**src/rtl/stream_pkg.sv**
```systemverilog
// stream_pkg: state encoding and default geometry shared by the delayed pixel stream stages
package stream_pkg;

    typedef enum logic [1:0] {IDLE, SKIP, ACTIVE} state_t;

    localparam int DEF_H_ACTIVE = 640;
    localparam int DEF_V_ACTIVE = 480;
    localparam int DEF_DATA_W   = 10;

endpackage

```
**src/rtl/xy_counter.sv**
```systemverilog
// xy_counter: enable-driven column/row counter with exact wrap; clr restarts at 0,0 and an enabled beat in the same cycle counts as beat 0
module xy_counter #(
    parameter int X_W   = 10,
    parameter int Y_W   = 9,
    parameter int H_MAX = 640,
    parameter int V_MAX = 480
) (
    input  logic           clk,
    input  logic           aclr,
    input  logic           clr,
    input  logic           en,
    output logic [X_W-1:0] x,
    output logic [Y_W-1:0] y,
    output logic           x_wrap,
    output logic           xy_last
);

    logic [X_W-1:0] x_b, x_n;
    logic [Y_W-1:0] y_b, y_n;
    logic           wrap_b;

    assign x_wrap  = x == X_W'(H_MAX - 1);
    assign xy_last = x_wrap && y == Y_W'(V_MAX - 1);

    // next count from the (possibly cleared) base value
    always_comb begin
        x_b    = clr ? '0 : x;
        y_b    = clr ? '0 : y;
        wrap_b = x_b == X_W'(H_MAX - 1);
        x_n    = !en ? x_b : wrap_b ? '0 : x_b + 1'b1;
        y_n    = !(en && wrap_b) ? y_b : (y_b == Y_W'(V_MAX - 1)) ? '0 : y_b + 1'b1;
    end

    // counter registers
    always_ff @(posedge clk or posedge aclr) begin
        if (aclr) begin
            x <= '0;
            y <= '0;
        end else begin
            x <= x_n;
            y <= y_n;
        end
    end

endmodule

```
**src/rtl/delay_stream_rx.sv**
```systemverilog
// delay_stream_rx: drops line-buffer warm-up lines and emits a coordinate-tagged stream; DELAY_RX_STAT_EN adds the obj_cnt threshold counter
module delay_stream_rx
    import stream_pkg::*;
#(
    parameter int DATA_W    = DEF_DATA_W,
    parameter int H_ACTIVE  = DEF_H_ACTIVE,
    parameter int V_ACTIVE  = DEF_V_ACTIVE,
    parameter int LINE_SKIP = 2,
    parameter int X_W       = 10,
    parameter int Y_W       = 9
`ifdef DELAY_RX_STAT_EN
    , parameter logic [DATA_W-1:0] THRESH = 10'd512
`endif
) (
    input  logic              clk,
    input  logic              aclr,
    input  logic              frame_start,
    input  logic              ien,
    input  logic [DATA_W-1:0] din,
    output logic              oen,
    output logic [DATA_W-1:0] dout,
    output logic [X_W-1:0]    x_pos,
    output logic [Y_W-1:0]    y_pos,
    output logic              sof,
    output logic              eol,
    output logic              eof,
    output logic              frame_err,
    output logic              busy
`ifdef DELAY_RX_STAT_EN
    , output logic [X_W+Y_W-1:0] obj_cnt
`endif
);

    state_t         state, state_n, restart_st;
    logic [X_W-1:0] x, ox;
    logic [Y_W-1:0] y, oy;
    logic           x_wrap, xy_last, cnt_clr, cnt_en;
    logic           eof_beat, start, skip_end, out_beat, is_sof, ferr;

    assign restart_st = (LINE_SKIP == 0) ? ACTIVE : SKIP;

    // one counter serves as skip-line counter in SKIP and as pixel coordinates in ACTIVE
    xy_counter #(
        .X_W  (X_W),
        .Y_W  (Y_W),
        .H_MAX(H_ACTIVE),
        .V_MAX(V_ACTIVE)
    ) u_cnt (
        .clk    (clk),
        .aclr   (aclr),
        .clr    (cnt_clr),
        .en     (cnt_en),
        .x      (x),
        .y      (y),
        .x_wrap (x_wrap),
        .xy_last(xy_last)
    );

    // next state, counter control and the beat about to be registered; an eof beat wins over a coincident frame_start
    always_comb begin
        eof_beat = state == ACTIVE && ien && xy_last;
        start    = frame_start && !eof_beat;
        skip_end = state == SKIP && ien && x_wrap && y == Y_W'(LINE_SKIP - 1);
        out_beat = start ? (LINE_SKIP == 0) && ien : state == ACTIVE && ien;
        ox       = start ? '0 : x;
        oy       = start ? '0 : y;
        is_sof   = out_beat && ox == '0 && oy == '0;
        ferr     = start && state != IDLE;
        cnt_clr  = frame_start || eof_beat || skip_end;
        cnt_en   = start ? ien : state != IDLE && ien && !eof_beat && !skip_end;
        state_n  = frame_start ? restart_st : eof_beat ? IDLE : skip_end ? ACTIVE : state;
    end

    // state register and registered output stream
    always_ff @(posedge clk or posedge aclr) begin
        if (aclr) begin
            state     <= IDLE;
            oen       <= 1'b0;
            dout      <= '0;
            x_pos     <= '0;
            y_pos     <= '0;
            sof       <= 1'b0;
            eol       <= 1'b0;
            eof       <= 1'b0;
            frame_err <= 1'b0;
            busy      <= 1'b0;
        end else begin
            state     <= state_n;
            oen       <= out_beat;
            if (out_beat) begin
                dout  <= din;
                x_pos <= ox;
                y_pos <= oy;
            end
            sof       <= is_sof;
            eol       <= out_beat && ox == X_W'(H_ACTIVE - 1);
            eof       <= out_beat && ox == X_W'(H_ACTIVE - 1) && oy == Y_W'(V_ACTIVE - 1);
            frame_err <= ferr;
            busy      <= state_n != IDLE;
        end
    end

`ifdef DELAY_RX_STAT_EN
    localparam int CW = X_W + Y_W;
    logic [CW-1:0] acc;

    // count over-threshold output beats from sof; publish the total the cycle after eof
    always_ff @(posedge clk or posedge aclr) begin
        if (aclr) begin
            acc     <= '0;
            obj_cnt <= '0;
        end else begin
            if (out_beat)
                acc <= (is_sof ? '0 : acc) + CW'(din >= THRESH);
            if (eof)
                obj_cnt <= acc;
        end
    end
`endif

endmodule

```
**config.mk**
```make
export PLATFORM = asap7
export DESIGN_NAME = delay_stream_rx
export DESIGN_NICKNAME = d
export VERILOG_FILES = /design/src/rtl/stream_pkg.sv /design/src/rtl/xy_counter.sv /design/src/rtl/delay_stream_rx.sv
export SDC_FILE = /design/constraint.sdc
export NUM_CORES = 1
export LEC_CHECK = 0
export BUFFER_PORTS_ARGS = -buffer_cell BUFx4_ASAP7_75t_R
export CAP_MARGIN = 5
export CORE_MARGIN = 1
export CORE_UTILIZATION = 45
export CORNER = TC
export DETAILED_ROUTE_END_ITERATION = 8
export GPL_ROUTABILITY_DRIVEN = 0
export GPL_TIMING_DRIVEN = 0
export PLACE_DENSITY_LB_ADDON = 0.08
export SYNTH_ARGS = -nofsm -noshare
export SYNTH_HDL_FRONTEND = slang
export SYNTH_SLANG_ARGS = --single-unit
```
**constraint.sdc**
```tcl
# times in ps, capacitances in fF
create_clock -name clk -period 480 [get_ports clk]
set_input_delay 96 -clock clk [delete_from_list [all_inputs] [get_ports clk]]
set_output_delay 96 -clock clk [all_outputs]
set_load 10 [all_outputs]
```
==> results.md, run 1 <==
* Rows at 35
* CTS root buffer: BUFx2
* Final Util at a little under three fifths
* Detail Placement HPWL at around 580 um
* Critical path class: reg -> reg
* Setup TNS at 0 ps
* Peak supply drop at 1400 uV
* First drt pass iteration count at 3
* Total Wirelength at 776 um
* DRT iter0 DRCs at 49
* Nets at 407
* Share of cells above drive strength 1 at about a third
* Clk pwr share at 24.4%
* First-pass GRT wire length at approximately 1300 um
* Drt via density at 6.16
* Asr flop ratio synth at 100%
* Post-synth top flop: DFFASRHQNx1
* Later-pin clock latency in the skew report at 59 ps
* Arrival @ worst endpoint at 479 ps
* Number of setup violations in the final report at 0
* Synthesized area at 41.5 sq um
* Reg2reg path depth at 9
* Critical Path Start: u_cnt.y[2]$_DFF_PP0_
* Synth cell types at 30
* CTS tree: built
* Port Buffers at 47
* Pleak at about 38 nW
* Endpoints failing hold at 0
* Worst Path Required at 526 ps
* Max FO, Critical Path at 10
* CTS Sinks at 56
* Die H at 11.6 um
* Int Pwr at between 0.0001 and 0.00015 W
* Vias in the first global route at around 2700
* HP Class: in -> async
* Die area at 134 sq um
* Synthesis-to-finish area growth at 24.3%
* CP cell instances: OR4x1 > OR5x1 > OR4x1 > BUFx6f > AO21x1 > INVx2 > BUFx3 > BUFx6f > OA21x2
* Die X at 11.6 um
* DR vias at roughly 2900
* # DRC at 0
* Slew Limit Fails at 0
* Antenna cell count at 0
* Crit path to: y_pos[0]$_DFFE_PP0P_
* # IOs at between 40 and 50
* Syn_area_per_cell at 0.146 sq um
* Largest net degree at the start of global routing at 30
* Setup Buffers After CTS at 0
* Status: complete, no violations
* Crit. End Element: flip-flop
* Max-Cap Viols at 0
* Mapped Cells at 283
* Max Clk Rate at about 2300 MHz
* Routed WL per cell at about 1.7 um
* Switching Power at ~0.00009 W
* Clk_skew at 6.89 ps
* Sequential area share after synthesis at 51.2%
* Critical path's slowest cell: DFFASRHQNx1
* Max stage delay on crit path at 92 ps
* Period Utilization, post-route at 90.1%
* Post-CTS resize count at 0
* GRT Overall Usage at 7.25%
* RSZ-0062 raised after global routing: false
* Flops & latches, synth at between 50 and 60
* Multi-input logic area at 16.6 sq um
* Max Root-Sink Buffers at 2
* Post-DRT Antenna Nets at 0
* Initial Utilization at 45.9%
* Register share of total power at between 40% and 50%
* Core box area at 90.3 sq um
* Fin crit period at 433 ps
* Pwr dens at 4360 nW/um^2
* Register-to-register setup slack at roughly 47 ps
* Comb power frac at 29.1%
* RR Startpoint: u_cnt.y[2]$_DFF_PP0_
* CTS buffer count at 5
* FILL cells at approximately 500
* Worst-path clk slew at 51 ps
* Startpoint Class: flip-flop
* Capture point of the worst reg-to-reg path: y_pos[0]$_DFFE_PP0P_
* Total number of yosys warnings at 1
* Worst Tran Pin Value at 137 ps
* Hold buffers post-CTS at 0
* Register area at 21.2 sq um
* Switching Fraction at 39.1%
* H-tree depth at 2
* Gr ovfl total at 0
* Worst rel slew slack at 57.2%
## layout make-up
cell class / instances / area share, %
repair buffers: 48 / 9.93
inverters: 51 / 4.38
clock inverters: 2 / 0.283
plain buffers: 14 / 2.57
well taps: 70 / 3.96
flip-flops and latches: 56 / 41.2
multi-input cells: 161 / 32.2
tie cells: 56 / 4.75
clock buffers: 5 / 0.707
## registers in the layout, summed over array words and instances (netlist names), 2 cells and up
| name | flops |
|---|---|
| state | 2 |
| dout | 10 |
| x_pos | 10 |
| u_cnt.y | 9 |
| u_cnt.x | 10 |
| y_pos | 9 |
## power by group through the flow
stage | logic, W | registers, W | clock network [W]
after floorplan | 0.0000480 | 0.000108 | 0
after CTS | 0.0000656 | 0.000105 | 0.0000561
final | 0.0000653 | 0.000105 | 0.0000547
after global routing | 0.0000679 | 0.000105 | 0.0000592
after global placement | 0.0000643 | 0.000108 | 0
after detailed placement | 0.0000654 | 0.000108 | 0
## placed cells by master, fill, tap and decap left out, types with 3 or more instances in the layout
master / instances
AOI21x1: 3
TIEHIx1: 56
DFFASRHQNx1: 56
OR3x1: 12
AND2x2: 6
NAND2x1: 27
OR2x2: 15
OA21x2: 29
INVx1: 49
OA211x2: 3
OAI21x1: 9
AO21x1: 4
XOR2x2: 3
AND5x1: 3
BUFx6f: 4
BUFx4: 47
XNOR2x2: 4
BUFx2: 14
AND3x1: 10
AND4x1: 4
OR4x1: 12
NOR2x1: 6
## cell usage after synthesis, drive strengths merged (4+ instances only)
cell	number	area share, %
OA21	29	7.1
INV	51	5.4
AND2	6	1.3
OR2	15	3.2
OR3	12	2.5
OR4	13	3.2
NOR2	6	1.3
AND3	10	2.1
AND4	4	0.98
AO21	4	0.84
OAI21	9	2.5
BUF	14	3.2
XNOR2	4	1.5
NAND2	27	5.7
DFFASRHQN	56	51
## worst max-delay path: cells and delay by family (launching register included)
| kind | cells | cell delay, ps |
|---|---|---|
| AOI/OAI and AO/OA | 2 | 55 |
| and+or+nand+nor | 3 | 170 |
| DFF | 1 | 92 |
| buffers and inverters | 4 | 100 |
## worst min path at each step
stage                  startpoint                  end  slack (ps)  cells past startpoint
5_1_grt               frame_start  frame_err$_DFF_PP0_          62                      2
4_1_cts                      aclr  dout[9]$_DFFE_PP0P_          64                      2
6_report                     aclr  dout[9]$_DFFE_PP0P_          62                      2
3_3_place_gp   state[1]$_DFF_PP0_   state[1]$_DFF_PP0_          69                      1
2_1_floorplan  state[1]$_DFF_PP0_   state[1]$_DFF_PP0_          65                      1
3_5_place_dp   state[1]$_DFF_PP0_   state[1]$_DFF_PP0_          72                      1
## layer usage
metal	up-vias	share of wire, %	global-route usage (%)	wire (um)
M4	29	7.6	2.13	59
M5	0	3.0	1.84	23
M7	-	0	0	0
M2	1612	40	16.9	314
M1	1080	-	-	-
M6	0	0	0	0
M3	132	49	14.7	378
## cells by family (layout without fill, tap and decap cells)
| family | Yosys count | after routing | share of synthesized area, % |
|---|---|---|---|
| xor+xnor | 7 | 7 | 2.71 |
| compound gates | 52 | 52 | 13.8 |
| flops | 56 | 56 | 51.2 |
| simple gates | 102 | 102 | 23.5 |
| buf+inv | 65 | 120 | 8.62 |
| other cells | 1 | 56 | 0.106 |
## per-stage QoR
step	cells	worst slack, ps	total power, W	instance area (sq um)	hold WS, ps
2_1_floorplan	338	81.2	0.000156	43.9	65.3
3_3_place_gp	455	54.9	0.000173	50.7	69.0
3_5_place_dp	456	55.3	0.000174	51.0	71.6
4_1_cts	463	47.3	0.000226	51.5	64.1
5_1_grt	463	35.3	0.000232	51.5	61.7
6_report	463	47.5	0.000225	51.5	62.1
Power figures use the tool's default switching activity.
==> run 2: changes to the inputs <==
--- a/config.mk
+++ b/config.mk
@@ -7,13 +7,16 @@
 export LEC_CHECK = 0
 export BUFFER_PORTS_ARGS = -buffer_cell BUFx4_ASAP7_75t_R
 export CAP_MARGIN = 5
+export CELL_PAD_IN_SITES_DETAIL_PLACEMENT = 1
+export CELL_PAD_IN_SITES_GLOBAL_PLACEMENT = 1
 export CORE_MARGIN = 1
 export CORE_UTILIZATION = 45
 export CORNER = TC
 export DETAILED_ROUTE_END_ITERATION = 8
 export GPL_ROUTABILITY_DRIVEN = 0
 export GPL_TIMING_DRIVEN = 0
-export PLACE_DENSITY_LB_ADDON = 0.08
+export PLACE_DENSITY_LB_ADDON = 0.1
+export SETUP_SLACK_MARGIN = 50.0
 export SYNTH_ARGS = -nofsm -noshare
 export SYNTH_HDL_FRONTEND = slang
 export SYNTH_SLANG_ARGS = --single-unit
==> results.md, run 2 (same netlist as run 1, synthesis figures left out) <==
* Register area at 21.2 sq um
* First drt pass iteration count at 3
* Nets at 414
* Synthesis-to-finish area growth at 26.8%
* Switching Fraction at 38.5%
* CTS buffer count at 5
* Antenna cell count at 0
* Port Buffers at 47
* FILL cells at approximately 670
* Initial Utilization at 45.9%
* Endpoints failing hold at 0
* Max Root-Sink Buffers at 2
* Biggest regs: dout: 10 flops, u_cnt.x: 10 flops, x_pos: 10 flops
* Commonest cells after routing, fill and taps aside: 56 x DFFASRHQNx1, 56 x TIEHIx1, 49 x INVx1, 47 x BUFx4, 29 x OA21x2
* Number of setup violations in the final report at 0
* Register share of total power at 44.4%
* Setup TNS at 0 ps
* Slew Limit Fails at 0
* # DRC at 0
* Fin crit period at approximately 420 ps
* Startpoint Class: flip-flop
* Drt via density at approximately 6
* Worst Path Required at 525 ps
* Max-Cap Viols at 0
* HP Class: in -> async
* CTS Sinks at 56
* Min Hold Slack at ~47 ps
* Max Clk Rate at 2390 MHz
* Pwr dens at 4480 nW/um^2
* Clk pwr share at 27.4%
* Peak supply drop at 1310 uV
* Vias in the first global route at between 2000 and 3000
* Period Utilization, post-route at 87.1%
* Crit. End Element: flip-flop
* Critical path class: reg -> reg
* CTS root buffer: BUFx2
* Worst rel slew slack at 74.9%
* RSZ-0062 raised after global routing: false
* Worst-path clk slew at approximately 50 ps
* Die area at 134 sq um
* DR vias at 2876
* Largest net degree at the start of global routing at 25
* Gr ovfl total at 0
* Total Wirelength at 852 um
* # IOs at 49
* M3 wire len at 418 um
* Core box area at 90.3 sq um
* Die H at 11.6 um
* Status: complete, no violations
* M2 Wirelength at 347 um
* GRT Overall Usage at between 8 and 9%
* Share of cells above drive strength 1 at 35.7%
* Arrival @ worst endpoint at 463 ps
* H-tree depth at 2
* Clk_skew at slightly above 7 ps
* Pleak at 40.5 nW
* Switching Power at just over 0.00009 W
* First-pass GRT wire length at 1400 um
* Worst Tran Pin Value at approximately 80 ps
* Max FO, Critical Path at 10
* Post-DRT Antenna Nets at 0
* Rows at 35
* Hold buffers post-CTS at 0
* Int Pwr at 0.000145 W
* Total Power at 0.000235 W
* CTS tree: built
* DRT iter0 DRCs at 69
* Routed M4 length at 57 um
* Detail Placement HPWL at 662 um
* Comb power frac at 28.1%
* Multi-input logic area at 16.6 sq um
* Later-pin clock latency in the skew report at 61 ps
* Routed WL per cell at 1.81 um
* Die X at 11.6 um
[run 2: cell types whose count changed in the layout (fill, tap and decap cells not counted), sizes merged]
cell,before,now
BUF,67,75
[run 2: through the flow]
stage	cell area [sq um]	util [%]	setup slack (ps)	cells
floorplan	43.9	-	81.2	338
global placement	50.7	56.1	55.0	455
detailed placement	51.3	56.8	51.1	457
CTS	52.3	57.9	50.2	468
global route	52.6	58.2	52.0	471
finish	52.6	58.2	62.1	471
[run 2: path summary, 6_finish.rpt]
path,startpoint,to,slack (ps),cells past startpoint
min in group clk,frame_start,frame_err$_DFF_PP0_,62,2
worst min register to register,x_pos[7]$_DFFE_PP0P_,x_pos[7]$_DFFE_PP0P_,68,2
worst max register to register,u_cnt.y[0]$_DFF_PP0_,y_pos[5]$_DFFE_PP0P_,62,10
worst max-delay path,u_cnt.y[0]$_DFF_PP0_,y_pos[5]$_DFFE_PP0P_,62,10
max in group asynchronous,aclr,u_cnt.y[0]$_DFF_PP0_,340,4
worst min-delay path,aclr,dout[4]$_DFFE_PP0P_,47,2
[run 2: power by group through the flow]
stage / registers [W] / clock network, W / logic, W
finish: 0.000105 / 0.0000645 / 0.0000662
global route: 0.000105 / 0.0000701 / 0.0000689
CTS: 0.000105 / 0.0000657 / 0.0000666
detailed placement: 0.000108 / 0 / 0.0000664
global placement: 0.000108 / 0 / 0.0000643
floorplan: 0.000108 / 0 / 0.0000480
[run 2: what timing repair did]
item | in CTS | in global routing
endpoints found under the setup margin | 10 | 12
gates resized for setup | 0 | 1
pin swaps | 1 | 3
gates cloned | 0 | 0
setup buffers | 3 | 3
[run 2: cell type report]
class / count / share of cell area, %
plain buffers: 14 / 2.58
multi-input cells: 161 / 31.6
flip-flops and latches: 56 / 40.4
clock buffers: 6 / 1.03
well taps: 70 / 3.88
repair buffers: 55 / 11.2
inverters: 51 / 4.30
tie cells: 56 / 4.66
clock inverters: 2 / 0.333
[run 2: worst max-delay path, cell delays in order, from the launching register on]
cell         delay, ps
DFFASRHQNx1         70
BUFx6f              27
OR4x1               45
OR5x1               60
OR4x1               43
BUFx6f              24
AO21x1              33
INVx2               18
BUFx4f              29
BUFx6f              24
OA21x2              22
[run 2: metal layers]
metal  track usage [%]  vias up  share of wire [%]
M1                   -     1095                  -
M2                19.0     1626                 41
M3                16.4      128                 49
M4                1.71       27                6.7
M5                2.51        0                3.4
M6                   0        0                  0
M7                   0        -                  0
==> run 3: changes to the inputs <==
--- a/config.mk
+++ b/config.mk
@@ -9,6 +9,7 @@
 export CAP_MARGIN = 5
 export CELL_PAD_IN_SITES_DETAIL_PLACEMENT = 1
 export CELL_PAD_IN_SITES_GLOBAL_PLACEMENT = 1
+export CORE_ASPECT_RATIO = 1.25
 export CORE_MARGIN = 1
 export CORE_UTILIZATION = 45
 export CORNER = TC
==> results.md, run 3 (same netlist as run 1, synthesis figures left out) <==
* FILL cells at 659
* DRT iter0 DRCs at 90
* Endpoints failing hold at 0
* CTS root buffer: BUFx2
* Antenna cell count at 0
* HP Class: in -> async
* DR vias at 2854
* Worst rel slew slack at 62.6%
* Largest net degree at the start of global routing at 33
* Number of setup violations in the final report at 0
* Gr ovfl total at 0
* Crit. End Element: flip-flop
* Worst Tran Pin Value at 120 ps
* CTS tree: built
* Startpoint Class: flip-flop
* # IOs at 49
* Core box area at 89.8 sq um
* CTS Sinks at 56
* Arrival @ worst endpoint at roughly 460 ps
* RSZ-0062 raised after global routing: false
* Share of cells above drive strength 1 at 35.3%
* Crit path buffers/inverters at 5
* Synthesis-to-finish area growth at 26.5%
* Pwr dens at 4420 nW/um^2
* Die H at 12.7 um
* Pleak at 39.9 nW
* Max-Cap Viols at 0
* Worst-path clk slew at 49 ps
* Post-place instance area at between 50 and 60 sq um
* Drt via density at between 5 and 6
* CP delay by family, top: simple AND/OR/NAND/NOR gates
* Status: complete, no violations
* Hold buffers post-CTS at 0
* H-tree depth at 2
* Routed WL per cell at around 1.8 um
* # DRC at 0
* First-pass GRT wire length at 1350 um
* Non-Filler Instances at 477
* Peak supply drop at 1650 uV
* CTS buffer count at 5
* Rows at 39
* Setup TNS at 0 ps
* Detail Placement HPWL at 638 um
* Later-pin clock latency in the skew report at 60 ps
* Final Cell Area at between 50 and 60 sq um
* Worst Path Required at 524 ps
* Vias in the first global route at 2722
* Slew Limit Fails at 0
* Placed Cells at 464
* Critical path's slowest cell: DFFASRHQNx1
* Max stage delay on crit path at between 70 and 80 ps
* Max Clk Rate at 2400 MHz
* First drt pass iteration count at 3
* Critical path class: reg -> reg
* Die area at 135 sq um
* Port Buffers at 47
* Die X at 10.6 um
* Max FO, Critical Path at 10
* Biggest regs: dout: 10 flops, u_cnt.x: 10 flops, x_pos: 10 flops
* Nets at around 410
* Commonest cells after routing, fill and taps aside: 56 x DFFASRHQNx1, 56 x TIEHIx1, 49 x INVx1, 47 x BUFx4, 29 x OA21x2
* Total Wirelength at approximately 840 um
* Post-DRT Antenna Nets at 0
* Fin crit period at between 400 and 500 ps
* GRT Overall Usage at a little under 8%
* Most Frequent Cell on Critical Path: BUFx6f
* Period Utilization, post-route at 86.7%
* CP cell instances: BUFx6f > OR4x1 > OR5x1 > OR4x1 > BUFx6f > AO21x1 > INVx2 > BUFx3 > BUFx6f > OA21x2
* Initial Utilization at between 40 and 50%
* Clk_skew at 8.14 ps
* Max Root-Sink Buffers at 2
-- run 3: cell count changes in the layout (fill, tap and decap cells not counted), sizes merged --
cell / previous run / this run
INV: 53 / 51
-- run 3: through the flow --
stage,hold WS [ps],util [%],setup slack (ps),power [W]
2_1_floorplan,65.3,-,81.2,0.000156
3_3_place_gp,68.1,56.7,53.4,0.000173
3_5_place_dp,69.8,57.1,49.5,0.000174
4_1_cts,60.0,58.2,57.4,0.000233
5_1_grt,57.4,58.4,52.8,0.000240
6_report,59.0,58.4,64.1,0.000232
-- run 3: cell type report --
| class | count | area, sq um | area share (%) |
|---|---|---|---|
| inverter | 51 | 2.26 | 4.31 |
| timing repair buffer | 54 | 5.64 | 10.8 |
| clock buffer | 7 | 0.642 | 1.22 |
| buffer | 14 | 1.33 | 2.53 |
| tie | 56 | 2.45 | 4.67 |
| tap | 78 | 2.27 | 4.34 |
| multi-input combinational | 161 | 16.6 | 31.7 |
| sequential | 56 | 21.2 | 40.5 |
-- run 3: per-layer routing --
metal / vias to the layer above / wire, um / track usage (%) / part of all wire, %
M4: 30 / 55 / 1.82 / 6.5
M2: 1605 / 320 / 17.6 / 38
M7: - / 0 / 0 / 0
M5: 0 / 28 / 2.47 / 3.3
M3: 127 / 436 / 16.6 / 52
M6: 0 / 0 / 0 / 0
M1: 1092 / - / - / -
-- run 3: what timing repair did --
action / 4_1_cts / 5_1_grt
resized for setup: 0 / 0
pin swaps: 1 / 1
setup endpoints to repair: 10 / 7
setup buffers: 4 / 2
-- run 3: final timing paths --
kind | startpoint | end | slack (ps) | cells past startpoint
hold / removal | aclr | dout[9]$_DFFE_PP0P_ | 59 | 2
hold reg to reg | state[1]$_DFF_PP0_ | state[1]$_DFF_PP0_ | 67 | 1
max in group asynchronous | aclr | u_cnt.x[6]$_DFF_PP0_ | 333 | 3
setup reg to reg | u_cnt.y[0]$_DFF_PP0_ | y_pos[3]$_DFFE_PP0P_ | 64 | 10
setup / recovery | u_cnt.y[0]$_DFF_PP0_ | y_pos[3]$_DFFE_PP0P_ | 64 | 10
min in group clk | state[1]$_DFF_PP0_ | state[1]$_DFF_PP0_ | 67 | 1
-- run 3: power breakdown --
| group | total [W] | internal, W | switching (W) | leakage [nW] |
|---|---|---|---|---|
| logic | 0.0000654 | 0.0000229 | 0.0000425 | 30.2 |
| clock network | 0.0000617 | 0.0000215 | 0.0000403 | 0.716 |
| registers | 0.000105 | 0.000101 | 0.00000339 | 8.98 |
